<file path="src/rtl/z80_rom_bus_ctrl.sv">
// Z80 read controller for the synchronous ROM: decode, stall, capture, hold.
// Optional reset-vector mirror at 0x0000 enabled by ROM_BOOT_OVERLAY_EN.
module z80_rom_bus_ctrl #(
  parameter int          ROM_ADDR_W  = 14,
  parameter logic [15:0] BASE_ADDR   = 16'h0000,
  parameter int          WAIT_STATES = 1
) (
  input  logic                  clk,
  input  logic                  rst,
  input  logic                  mreq_n,
  input  logic                  rd_n,
  input  logic [15:0]           cpu_addr,
  output logic                  rom_ena,
  output logic [ROM_ADDR_W-1:0] rom_addr,
  input  logic [7:0]            rom_dout,
  output logic [7:0]            data_out,
  output logic                  data_oe,
  output logic                  wait_n
);

  localparam logic [2:0] S_IDLE  = 3'd0;
  localparam logic [2:0] S_READ  = 3'd1;
  localparam logic [2:0] S_STALL = 3'd2;
  localparam logic [2:0] S_LATCH = 3'd3;
  localparam logic [2:0] S_HOLD  = 3'd4;

  localparam logic [3:0] STALL_INIT =
    (WAIT_STATES > 0) ? 4'(WAIT_STATES - 1) : 4'd0;

  logic [2:0] state;
  logic [3:0] cnt;
  logic       strobe;
  logic       base_hit;
  logic       hit;

  assign strobe   = !mreq_n && !rd_n;
  assign base_hit = strobe &&
    (cpu_addr[15:ROM_ADDR_W] == BASE_ADDR[15:ROM_ADDR_W]);

`ifdef ROM_BOOT_OVERLAY_EN
  logic boot;
  logic via_base;
  logic mirror_hit;

  assign mirror_hit = strobe && boot &&
    (cpu_addr[15:ROM_ADDR_W] == '0);
  assign hit = base_hit || mirror_hit;
`else
  assign hit = base_hit;
`endif

  always_ff @(posedge clk or posedge rst) begin
    if (rst) begin
      state    <= S_IDLE;
      cnt      <= 4'd0;
      rom_ena  <= 1'b0;
      rom_addr <= '0;
      data_out <= 8'h00;
      data_oe  <= 1'b0;
      wait_n   <= 1'b1;
`ifdef ROM_BOOT_OVERLAY_EN
      boot     <= 1'b1;
      via_base <= 1'b0;
`endif
    end else begin
      case (state)
        S_IDLE: begin
          if (hit) begin
            rom_addr <= cpu_addr[ROM_ADDR_W-1:0];
            rom_ena  <= 1'b1;
            wait_n   <= 1'b0;
            state    <= S_READ;
`ifdef ROM_BOOT_OVERLAY_EN
            via_base <= base_hit;
`endif
          end
        end
        S_READ: begin
          rom_ena <= 1'b0;
          if (!strobe) begin
            wait_n  <= 1'b1;
            data_oe <= 1'b0;
            state   <= S_IDLE;
          end else if (WAIT_STATES > 0) begin
            cnt   <= STALL_INIT;
            state <= S_STALL;
          end else begin
            state <= S_LATCH;
          end
        end
        S_STALL: begin
          if (!strobe) begin
            wait_n  <= 1'b1;
            data_oe <= 1'b0;
            state   <= S_IDLE;
          end else if (cnt == 4'd0) begin
            state <= S_LATCH;
          end else begin
            cnt <= cnt - 4'd1;
          end
        end
        S_LATCH: begin
          if (!strobe) begin
            wait_n  <= 1'b1;
            data_oe <= 1'b0;
            state   <= S_IDLE;
          end else begin
            data_out <= rom_dout;
            data_oe  <= 1'b1;
            wait_n   <= 1'b1;
            state    <= S_HOLD;
`ifdef ROM_BOOT_OVERLAY_EN
            if (via_base) boot <= 1'b0;
`endif
          end
        end
        S_HOLD: begin
          // strobes must rise before another read is accepted
          if (!strobe) begin
            data_oe <= 1'b0;
            state   <= S_IDLE;
          end
        end
        default: state <= S_IDLE;
      endcase
    end
  end

endmodule

</file>
<file path="config.mk">
export PLATFORM = ihp-sg13g2
export DESIGN_NAME = z80_rom_bus_ctrl
export DESIGN_NICKNAME = d
export VERILOG_FILES = /design/src/rtl/z80_rom_bus_ctrl.sv
export SDC_FILE = /design/constraint.sdc
export NUM_CORES = 1
export LEC_CHECK = 0
export BUFFER_PORTS_ARGS = -buffer_cell sg13g2_buf_4
export CAP_MARGIN = 10
export CORE_MARGIN = 22
export CORE_UTILIZATION = 50
export CTS_CLUSTER_SIZE = 6
export DETAILED_ROUTE_END_ITERATION = 16
export PLACE_DENSITY = 0.81
export SLEW_MARGIN = 20
export SYNTH_ARGS = -nofsm -noshare
export SYNTH_HDL_FRONTEND = slang
export SYNTH_SLANG_ARGS = --single-unit
</file>
<file path="constraint.sdc">
create_clock -name clk -period 1.2 [get_ports clk]
set_input_delay 0.06 -clock clk [delete_from_list [all_inputs] [get_ports clk]]
set_output_delay 0.06 -clock clk [all_outputs]
set_load 0.02 [all_outputs]
</file>
After elaboration in Yosys (flattened, before gate mapping)
Index checks and enable logic that the tools add are counted.

Add/sub/neg operators: 1. Equal/unequal tests: 12. Muxes and demuxes: 19. Reductions and logical operators: 20.

Operators by type and width (count): $mux 3 (5); $pmux 3 s5 (1); $ne 2x2->1 const B (7); $mux 4 (3); $pmux 4 s2 (1); $reduce_and 2->1 (4); $eq 3x2->1 const B (2); $reduce_and 3->1 (2); $reduce_bool 2->1 (3); $mux 1 (5); $logic_not 4->1 (1); $pmux 1 s2 (2); $reduce_and 4->1 (1); $sub 4x1->4 const B (1); $eq 3x1->1 const B (1); $eq 3x3->1 const B (1); $logic_not 3->1 (1); $ne 3x3->1 const B (1); $pmux 1 s3 (1); $reduce_bool 3->1 (1); $reduce_or 3->1 (1); $logic_and 1x1->1 (2); $logic_not 1->1 (2); $logic_not 2->1 (1); other kinds (2) (2).

Register bits: 32. Input port bits: 28. Output and inout bits: 25. Logic and storage cells: 59.

Logic depth before layout (Yosys ltp)
Gate-level depths: netlist of run 1.

Depth in word-level cells: 5. Mapped depth: 6. Mapped depth without buffers: 4.

Worst setup path before layout of run 1
Ideal clock, no wire load.

Kind: reg2reg. Start point: register state[0]. End point: register data_out[0]. Setup time: 0.122 ns. Data arrival time: 0.907 ns. Required time: 1.078 ns. Path slack: 0.170 ns. Cell stages (with the launch flop): 5. Path buffers: 1. Clock period less this slack: 1.030 ns. Cell sequence: dfrbpq_1 -> buf_8 -> inv_2 -> nor4_2 -> mux2_1.

Cells in the longest elaborated chain, start to end: 2.

RTL lines: start, declared (RTL line 30) `logic [2:0] state;`; start signal, assigned (RTL line 54) `state <= S_IDLE;`; start signal, assigned (RTL line 72) `state <= S_READ;`; start signal, assigned (RTL line 83) `state <= S_IDLE;`; $eq 3x2->1 (RTL line 66) `case (state)`; $reduce_and 2->1 (no source line); end signal, assigned (RTL line 108) `data_out <= rom_dout;`; end, declared (RTL line 16) `output logic [7:0] data_out,`.

Every way passes these cells. A chain may end at the register's enable or synchronous reset.

Worst setup path in the final report of run 1
Start point: register state[1]. End point: register data_out[5].

The elaborated chain is that of the path after synthesis.

==> results of run 1 <==
-- sequential cells by signal (all words and copies together), names as in the netlist --
name and count:
rom_ena 1, rom_addr 14, state 3, data_out 8, cnt 4, wait_n 1
data_oe 1
-- layout make-up --
cell class	count	area, sq um	share of cell area
multi-input cells	68	854.6	0.2492
clock buffers	9	130.6	0.03810
inverters	7	39.92	0.01164
repair buffers	63	836.4	0.2439
flip-flops and latches	32	1568	0.4571
-- placed cells by master (no fill, tap or decap), drive strengths merged --
cell type  netlist  routed
a21o             1       1
a22oi            2       2
mux2            23      23
nor2b            3       3
and2             1       1
nor3             7       7
nand2            5       5
xor2             1       1
inv              7       7
o21ai            9       9
a21oi            5       5
dfrbpq          32      32
nor2             4       4
nand4            1       1
nor4             5       5
or2              1       1
buf              5      72
-- power groups by stage --
| stage | logic (mW) | registers (mW) | clock network [mW] |
|---|---|---|---|
| finish | 0.444 | 1.70 | 0.501 |
| global placement | 0.448 | 1.72 | 0 |
| detailed placement | 0.453 | 1.72 | 0 |
| global route | 0.477 | 1.71 | 0.562 |
| CTS | 0.455 | 1.71 | 0.518 |
| floorplan | 0.134 | 1.78 | 0 |
-- worst min path at each step --
| stage | start | endpoint | slack, ns | cells past startpoint |
|---|---|---|---|---|
| final | rom_dout[7] | data_out[7]$_DFFE_PP0P_ | 0.04 | 2 |
| after global routing | cpu_addr[3] | rom_addr[3]$_DFFE_PP0P_ | 0.01 | 2 |
| after CTS | cpu_addr[12] | rom_addr[12]$_DFFE_PP0P_ | 0.03 | 2 |
| after detailed placement | cpu_addr[12] | rom_addr[12]$_DFFE_PP0P_ | 0.26 | 2 |
| after global placement | cpu_addr[2] | rom_addr[2]$_DFFE_PP0P_ | 0.25 | 2 |
| after floorplan | rom_dout[0] | data_out[0]$_DFFE_PP0P_ | 0.19 | 1 |
-- kinds of logic after synthesis --
group           share of synthesized area
compound gates                    0.06341
buf+inv                           0.04847
xor+xnor                         0.005702
mux                                0.1639
flops                              0.6158
simple gates                       0.1026
-- layer usage --
layer	up-vias	share of wire	global-route usage
Metal3	15	0.44	0.08209
Metal5	-	0	0
Metal1	557	-	-
Metal4	0	0.0081	0
Metal2	481	0.55	0.1439
-- metrics by stage --
step / util / hold slack (ns) / instances / cell area, sq um / total power [mW]
floorplan: - / 0.1892 / 112 / 2546 / 1.909
global placement: 0.6824 / 0.2542 / 170 / 3299 / 2.164
detailed placement: 0.6824 / 0.2551 / 170 / 3299 / 2.171
CTS: 0.7095 / 0.02866 / 179 / 3429 / 2.678
global route: 0.7095 / 0.01457 / 179 / 3429 / 2.754
finish: 0.7095 / 0.03660 / 179 / 3429 / 2.648
-- critical path: cells and delay by family, from the launching register on --
family	cells	cell delay [ns]
buffers and inverters	2	0.35
AND/OR/NAND/NOR	1	0.14
flip-flops	1	0.24
multiplexers	1	0.21
==> metrics.txt, run 1 <==
Pwr Density 772.1 nW/um^2; remaining global-route overflow 0; Final WS setup 0.1328 ns; slowest stage cell, crit path dfrbpq_1; sequential power share 0.643; Top Ports 53; Worst slew margin 0.8929; Int Pwr 2.166 mW; CP Capture Type flip-flop; routability-driven placement congestion ratio 0.5718; insertion delay to the later sink of the worst-skew pair 0.21 ns; share of the synthesized area in the top cell type 0.6158; Mapped Nets 140; Max Clk Rate 937.0 MHz; Sink Count 32; Post-CTS Setup Bufs 0; Worst Tran Pin Value 0.2685 ns; dpl ws 0.1270 ns; reg2reg start state[1]$_DFFE_PP0P_; r2r worst-path depth 4; fillers 228; Metal4 wire length 40 um; CTS buffer count 9; chip height 115.4 um; most common cell in the netlist dfrbpq_1; cts hold-fix bufs 0; Max H-tree Level 3; top cells by count, synth dfrbpq_1, mux2_1, o21ai_1; First DRT Iteration DRCs 59; #FFs+latches synth 32; CP Launch Point state[1]$_DFFE_PP0P_; per-cell routed wire length 27.60 um; row count 18; Worst Path Arrival 1.16 ns; Peak supply drop 4.994 mV; final net count 209; routed wire length 4941 um; crit-path max FO 8; First-pass DRT Iterations 4; worst endpoint required time 1.29 ns; die area 13310 sq um; share of layout cells above drive strength 1 0.3687; Yosys warning count 1; R2R Setup Slk 0.13 ns; Sw Ratio 0.1818; RSZ-0062 raised after global routing no; Antenna diodes 0; final hold vios 0; Clock Skew 0.003461 ns; Seq/Total Area, Yosys 0.6158; largest net degree at the start of global routing 9; crit-path cells inv_1, nor4_2, buf_1, mux2_1; Die X-Extent 115.4 um; clock slew at reported path FFs 0.04 ns; clock power share 0.189; tap cells 0; leakage 112.1 nW; Sw Pwr 0.4815 mW; Synth area leader dfrbpq_1; combinational power share 0.168; Setup violations, final 0; core area 4834 sq um; P&R area growth vs syn 34.71%; Hold WC Path Type in -> reg; Max Cap Violations 0; first-pass GRT wire length 7740 um; DRC 0; final worst path period share 0.8893; count of final max-slew check failures 0; pins over their fanout limit 0; Max Root-Sink Buffers 2; leading post-synthesis cells by cell area dfrbpq_1, mux2_1, o21ai_1; Vias 1053; antenna violations before repair 0; CTS tree built; detailed placer's ending HPWL 4130 um; slowest stage delay, CP 0.24 ns; Mean Syn Cell Area 22.73 sq um; Distinct cells, synth 23; Root Buffer buf_4; status finished clean; setup tns final 0 ns; Cells after Synth 112; R2R Path End data_out[5]$_DFFE_PP0P_; post_cts resized 0; crit path time final 1.067 ns; CP Launch Type flip-flop; Synth Cell Area 2546 sq um; vias per cell 5.883; CP endpoint data_out[5]$_DFFE_PP0P_; global-route usage over all layers 0.05453; Routed Metal3 length 2169 um; vias in the first global route 1138; Antenna Nets Post-Route 0; Initial Utilization 0.5267; Routed Metal2 length 2731 um; port bufs 52; main flop type after synthesis dfrbpq_1; CP Class reg -> reg
Note: power is estimated with default switching activity, not from simulation.
==> run 2: changes to the inputs <==
==> constraint.sdc (replaced) <==
create_clock -name clk -period 1.2 [get_ports clk]
set_input_delay 0.24 -clock clk [delete_from_list [all_inputs] [get_ports clk]]
set_output_delay 0.24 -clock clk [all_outputs]
set_load 0.02 [all_outputs]
==> run 2 against run 1 <==
Combinational power barely moved. First-iteration DRC count fell by 5.1%. Non-clock buffer count did not move. Sequential share of layout area fell by 0.072 points. Register-to-register slack improved by 0.04 ns. Core utilization rose by 0.11 points. Clock power barely moved. Power rose by 0.17%. Worst hold slack improved by 0.18 ns. Routed wire length rose by 1.5%. Critical path type unchanged. Critical endpoint is now cnt[2]$_DFFE_PP0P_. Largest power group unchanged.
==> metrics.txt, run 2 (synthesis gave the netlist of run 1 again) <==
CP Class reg -> reg; Worst Path Arrival 1.13 ns (-0.03 ns); WHS Path Cells 2 (unchanged); port bufs 52 (unchanged); slowest stage delay, CP 0.28 ns (+0.04 ns); Worst Tran Pin Value 0.2895 ns (+0.02098 ns); Worst slew margin 0.8845 (-0.008367); cts hold-fix bufs 0 (unchanged); worst endpoint required time 1.30 ns (about the same); First-pass DRT Iterations 4 (unchanged); Max Clk Rate 970.4 MHz (+3.6%); row count 18 (unchanged); Max Cap Violations 0 (unchanged); Routed Metal2 length 2870 um (+5.1%); R2R Setup Slk 0.17 ns (+0.04 ns); insertion delay to the later sink of the worst-skew pair 0.21 ns (about the same); setup tns final 0 ns (unchanged); Sink Count 32 (unchanged); Top Ports 53 (unchanged); dpl ws 0.08661 ns (-0.04040 ns); CTS buffer count 9 (unchanged); Max H-tree Level 3 (unchanged); RSZ-0062 raised after global routing no; Initial Utilization 0.5267 (unchanged); Biggest register rom_addr; Die X-Extent 115.4 um (unchanged); Clock Skew 0.003191 ns (-0.0002703 ns); routed wire length 5017 um (+1.5%); detailed placer's ending HPWL 4234 um (+2.5%); vias per cell 5.782 (-1.7%); global-route usage over all layers 0.05656 (+0.002033); per-cell routed wire length 28.03 um (+1.5%); most frequent cells in the layout buf_4, dfrbpq_1, mux2_1; post_cts resized 0 (unchanged); count of final max-slew check failures 0 (unchanged); Hold WC Path Type in -> reg; largest net degree at the start of global routing 9 (unchanged); CP Launch Type flip-flop; first-pass GRT wire length 8092 um (+4.5%); DRC 0 (unchanged); tap cells 0 (unchanged); Vias 1035 (-1.7%); final net count 209 (unchanged); P&R area growth vs syn 34.93%; die area 13310 sq um (unchanged); First DRT Iteration DRCs 56 (-5.1%); status finished clean; vias in the first global route 1110 (-2.5%); share of layout cells above drive strength 1 0.3855 (+0.01676); Final Total Pwr 2.652 mW (+0.17%); pins over their fanout limit 0 (unchanged); Antenna Nets Post-Route 0 (unchanged); Metal4 wire length 50 um (+25%); Peak supply drop 9.311 mV (+86%); worst hold margin 0.2157 ns (+0.1791 ns); critical path depth 5 (+1); clock slew at reported path FFs 0.04 ns (about the same); crit-path max FO 8 (unchanged); Max Root-Sink Buffers 2 (unchanged); CP delay by family, top flip-flops; WP buf/inv 1 (-1); routability-driven placement congestion ratio 0.5670 (-0.84%); max reg flops 14 (unchanged); CTS tree built; antenna violations before repair 0 (unchanged); Antenna diodes 0 (unchanged); final worst path period share 0.8587 (-0.03063); CP Capture Type flip-flop; chip height 115.4 um (unchanged); remaining global-route overflow 0 (unchanged); final hold vios 0 (unchanged); slowest stage cell, crit path dfrbpq_1; crit path time final 1.030 ns (-0.03675 ns); Root Buffer buf_4; biggest regs rom_addr (14), data_out (8), cnt (4); leakage 115.9 nW (+3.4%); Pwr Density 772.3 nW/um^2 (about the same); Setup violations, final 0 (unchanged); Routed Metal3 length 2096 um (-3.4%); Final WS setup 0.1695 ns (+0.03675 ns); fillers 215 (-5.7%); core area 4834 sq um (unchanged); crit-path cells buf_1, xor2_1, nand4_1, a21oi_1, a21o_1; Post-CTS Setup Bufs 0 (unchanged); r2r worst-path depth 5 (+1); commonest non-fill, non-tap cell in the layout buf_4
[run 2: worst paths after layout]
check | start | to
worst min register to register | rom_ena$_DFFE_PP0P_ | rom_ena$_DFFE_PP0P_
worst max-delay path | state[0]$_DFFE_PP0P_ | cnt[2]$_DFFE_PP0P_
worst max register to register | state[0]$_DFFE_PP0P_ | cnt[2]$_DFFE_PP0P_
max in group asynchronous | rst | rom_addr[1]$_DFFE_PP0P_
worst min-delay path | cpu_addr[12] | rom_addr[12]$_DFFE_PP0P_
min in group asynchronous | rst | rom_addr[10]$_DFFE_PP0P_
[run 2: routing by layer]
metal | global-route usage | up-vias | part of all wire
Metal2 | 0.1544 | 463 | 0.57
Metal5 | 0 | - | 0
Metal4 | 0 | 0 | 0.010
Metal1 | - | 558 | -
Metal3 | 0.08130 | 14 | 0.42
[run 2: worst reg2reg max path: cells and delay by family (launching register included)]
kind | cells | stage delay (ns)
AO/OA/AOI/OAI | 2 | 0.17
buffers and inverters | 1 | 0.16
XOR/XNOR | 1 | 0.16
AND/OR/NAND/NOR | 1 | 0.14
flip-flops | 1 | 0.28
[run 2: layout make-up]
| class | count | area, sq um | share of cell area |
|---|---|---|---|
| repair buffers | 63 | 841.9 | 0.2451 |
| clock buffers | 9 | 130.6 | 0.03803 |
| multi-input cells | 68 | 854.6 | 0.2488 |
| inverters | 7 | 39.92 | 0.01162 |
| flip-flops and latches | 32 | 1568 | 0.4564 |
[run 2: metrics by stage]
step,cells,cell area (sq um),util
2_1_floorplan,112,2546,-
3_3_place_gp,170,3304,0.6836
3_5_place_dp,170,3304,0.6836
4_1_cts,179,3435,0.7106
5_1_grt,179,3435,0.7106
6_report,179,3435,0.7106
[run 2: where the power goes]
group	total (mW)	switching, mW	internal, mW
logic	0.443	0.190	0.254
clock network	0.503	0.230	0.273
registers	1.71	0.0662	1.64
==> run 3: changes to the inputs <==
--- a/config.mk
+++ b/config.mk
@@ -7,11 +7,14 @@
 export LEC_CHECK = 0
 export BUFFER_PORTS_ARGS = -buffer_cell sg13g2_buf_4
 export CAP_MARGIN = 10
+export CELL_PAD_IN_SITES_DETAIL_PLACEMENT = 0
+export CELL_PAD_IN_SITES_GLOBAL_PLACEMENT = 1
 export CORE_MARGIN = 22
-export CORE_UTILIZATION = 50
+export CORE_UTILIZATION = 40
 export CTS_CLUSTER_SIZE = 6
 export DETAILED_ROUTE_END_ITERATION = 16
-export PLACE_DENSITY = 0.81
+export GPL_ROUTABILITY_DRIVEN = 0
+export PLACE_DENSITY_LB_ADDON = 0.1
 export SLEW_MARGIN = 20
 export SYNTH_ARGS = -nofsm -noshare
 export SYNTH_HDL_FRONTEND = slang
==> run 3 against run 2 <==
Core utilization is 14 points lower. Combinational power barely moved. Critical path depth down 1. Critical path type unchanged. Count of clock-buffer cells in the layout unchanged. Fmax is 2.5% higher. Worst hold slack got worse by 0.0018 ns. Clock skew shrank 0.0016 ns. Register-to-register slack gained 0.02 ns. Worst setup slack better by 0.025 ns. Highest routed layer unchanged. Sequential power barely moved. Critical endpoint is now data_out[5]$_DFFE_PP0P_. Non-clock buffer count unchanged.
==> metrics.txt, run 3 (synthesis gave the netlist of run 1 again) <==
Max Root-Sink Buffers 2 (unchanged); Finished Layout Cells 179 (unchanged); Max Clk Rate 994.4 MHz (+2.5%); max reg flops 14 (unchanged); P&R area growth vs syn 34.78%; largest net degree at the start of global routing 9 (unchanged); CTS buffer count 9 (unchanged); crit-path max FO 8 (unchanged); Antenna diodes 0 (unchanged); final worst path period share 0.8380 (-0.02068); status finished clean; CP Launch Type flip-flop; Hold WC Path Type in -> reg; first-pass GRT wire length 7956 um (-1.7%); count of final max-slew check failures 0 (unchanged); First-pass DRT Iterations 4 (unchanged); dpl ws 0.05592 ns (-0.03069 ns); final core utilization 0.5696 (-0.1410); remaining global-route overflow 0 (unchanged); Post-CTS Setup Bufs 0 (unchanged); pins over their fanout limit 0 (unchanged); row count 20 (+2); Clock Skew 0.001636 ns (-0.001556 ns); fillers 304 (+41%); RSZ-0062 raised after global routing no; Biggest register rom_addr; final hold vios 0 (unchanged); R2R Setup Slk 0.19 ns (+0.02 ns); Final WS setup 0.1944 ns (+0.02482 ns); biggest regs rom_addr (14), data_out (8), cnt (4); vias per cell 5.743 (-0.68%); chip height 123.8 um (+7.3%); Antenna Nets Post-Route 0 (unchanged); Vias 1028 (-0.68%); Worst Path Arrival 1.10 ns (-0.03 ns); First DRT Iteration DRCs 73 (+30%); Sink Count 32 (unchanged); Worst Tran Pin Value 0.2770 ns (-0.01251 ns); detailed placer's ending HPWL 4212 um (-0.52%); cts hold-fix bufs 0 (unchanged); CP Class reg -> reg; vias in the first global route 1108 (-0.18%); CP Capture Type flip-flop; global-route usage over all layers 0.04942 (-0.007144); Initial Utilization 0.4226 (-0.1041); final net count 209 (unchanged); Peak supply drop 7.754 mV (-17%); worst endpoint required time 1.29 ns (about the same); per-cell routed wire length 28.41 um (+1.4%); clock slew at reported path FFs 0.04 ns (about the same); DP Cell Count 170 (unchanged); antenna violations before repair 0 (unchanged); post_cts resized 0 (unchanged); commonest non-fill, non-tap cell in the layout buf_4; share of layout cells above drive strength 1 0.3743 (-0.01117); Die X-Extent 123.8 um (+7.3%); most frequent cells in the layout buf_4, dfrbpq_1, mux2_1; Setup violations, final 0 (unchanged); DRC 0 (unchanged); core area 6024 sq um (+25%); die area 15320 sq um (+15%); port bufs 52 (unchanged); routed wire length 5085 um (+1.4%); tap cells 0 (unchanged); Worst slew margin 0.8895 (+0.004988); Top Ports 53 (unchanged); insertion delay to the later sink of the worst-skew pair 0.21 ns (about the same); Root Buffer buf_4; crit path time final 1.006 ns (-0.02482 ns); Max Cap Violations 0 (unchanged); Final Total Pwr 2.647 mW (-0.21%); CTS tree built; Max H-tree Level 3 (unchanged); leakage 191.3 nW (+65%); setup tns final 0 ns (unchanged); Pwr Density 771.4 nW/um^2 (-0.11%)
## run 3: cell types whose count changed in the layout (fill, tap and decap cells not counted)
| cell | delta |
|---|---|
| buf_1 | +2 |
| buf_2 | -2 |
## run 3: metrics by stage
| step | hold WS, ns | instance area, sq um |
|---|---|---|
| 5_1_grt | 0.1901 | 3431 |
| 3_5_place_dp | 0.2854 | 3300 |
| 3_3_place_gp | 0.2804 | 3300 |
| 2_1_floorplan | 0.2641 | 2546 |
| 6_report | 0.2139 | 3431 |
| 4_1_cts | 0.2005 | 3431 |
## run 3: layer usage
layer   share of wire  vias to the layer above  routed length, um  global-route usage
Metal1              -                      557                  -                   -
Metal2           0.54                      454               2732              0.1292
Metal5              0                        -                  0                   0
Metal3           0.45                       17               2276             0.07530
Metal4          0.015                        0                 76                   0
## run 3: power breakdown
group          internal, mW  switching (mW)
logic                 0.253           0.190
clock network         0.273           0.225
registers              1.64          0.0649
## run 3: path summary, 6_finish.rpt
check                                                end  depth (start not counted)                 start
worst max-delay path             data_out[5]$_DFFE_PP0P_                          4  state[0]$_DFFE_PP0P_
worst min-delay path             rom_addr[1]$_DFFE_PP0P_                          2           cpu_addr[1]
worst max register to register   data_out[5]$_DFFE_PP0P_                          4  state[0]$_DFFE_PP0P_
worst min register to register       rom_ena$_DFFE_PP0P_                          2   rom_ena$_DFFE_PP0P_
max in group asynchronous       rom_addr[13]$_DFFE_PP0P_                          3                   rst
min in group asynchronous        rom_addr[7]$_DFFE_PP0P_                          2                   rst
## run 3: cell type report
class,count,area [sq um],area share
clock buffer,9,130.6,0.03808
inverter,7,39.92,0.01163
multi-input combinational,68,854.6,0.2491
sequential,32,1568,0.4569
timing repair buffer,63,838.3,0.2443
## run 3: worst max-delay path: stages (launching register included)
cell	delay [ns]
dfrbpq_1	0.28
inv_2	0.09
nor4_2	0.15
buf_2	0.18
mux2_1	0.19
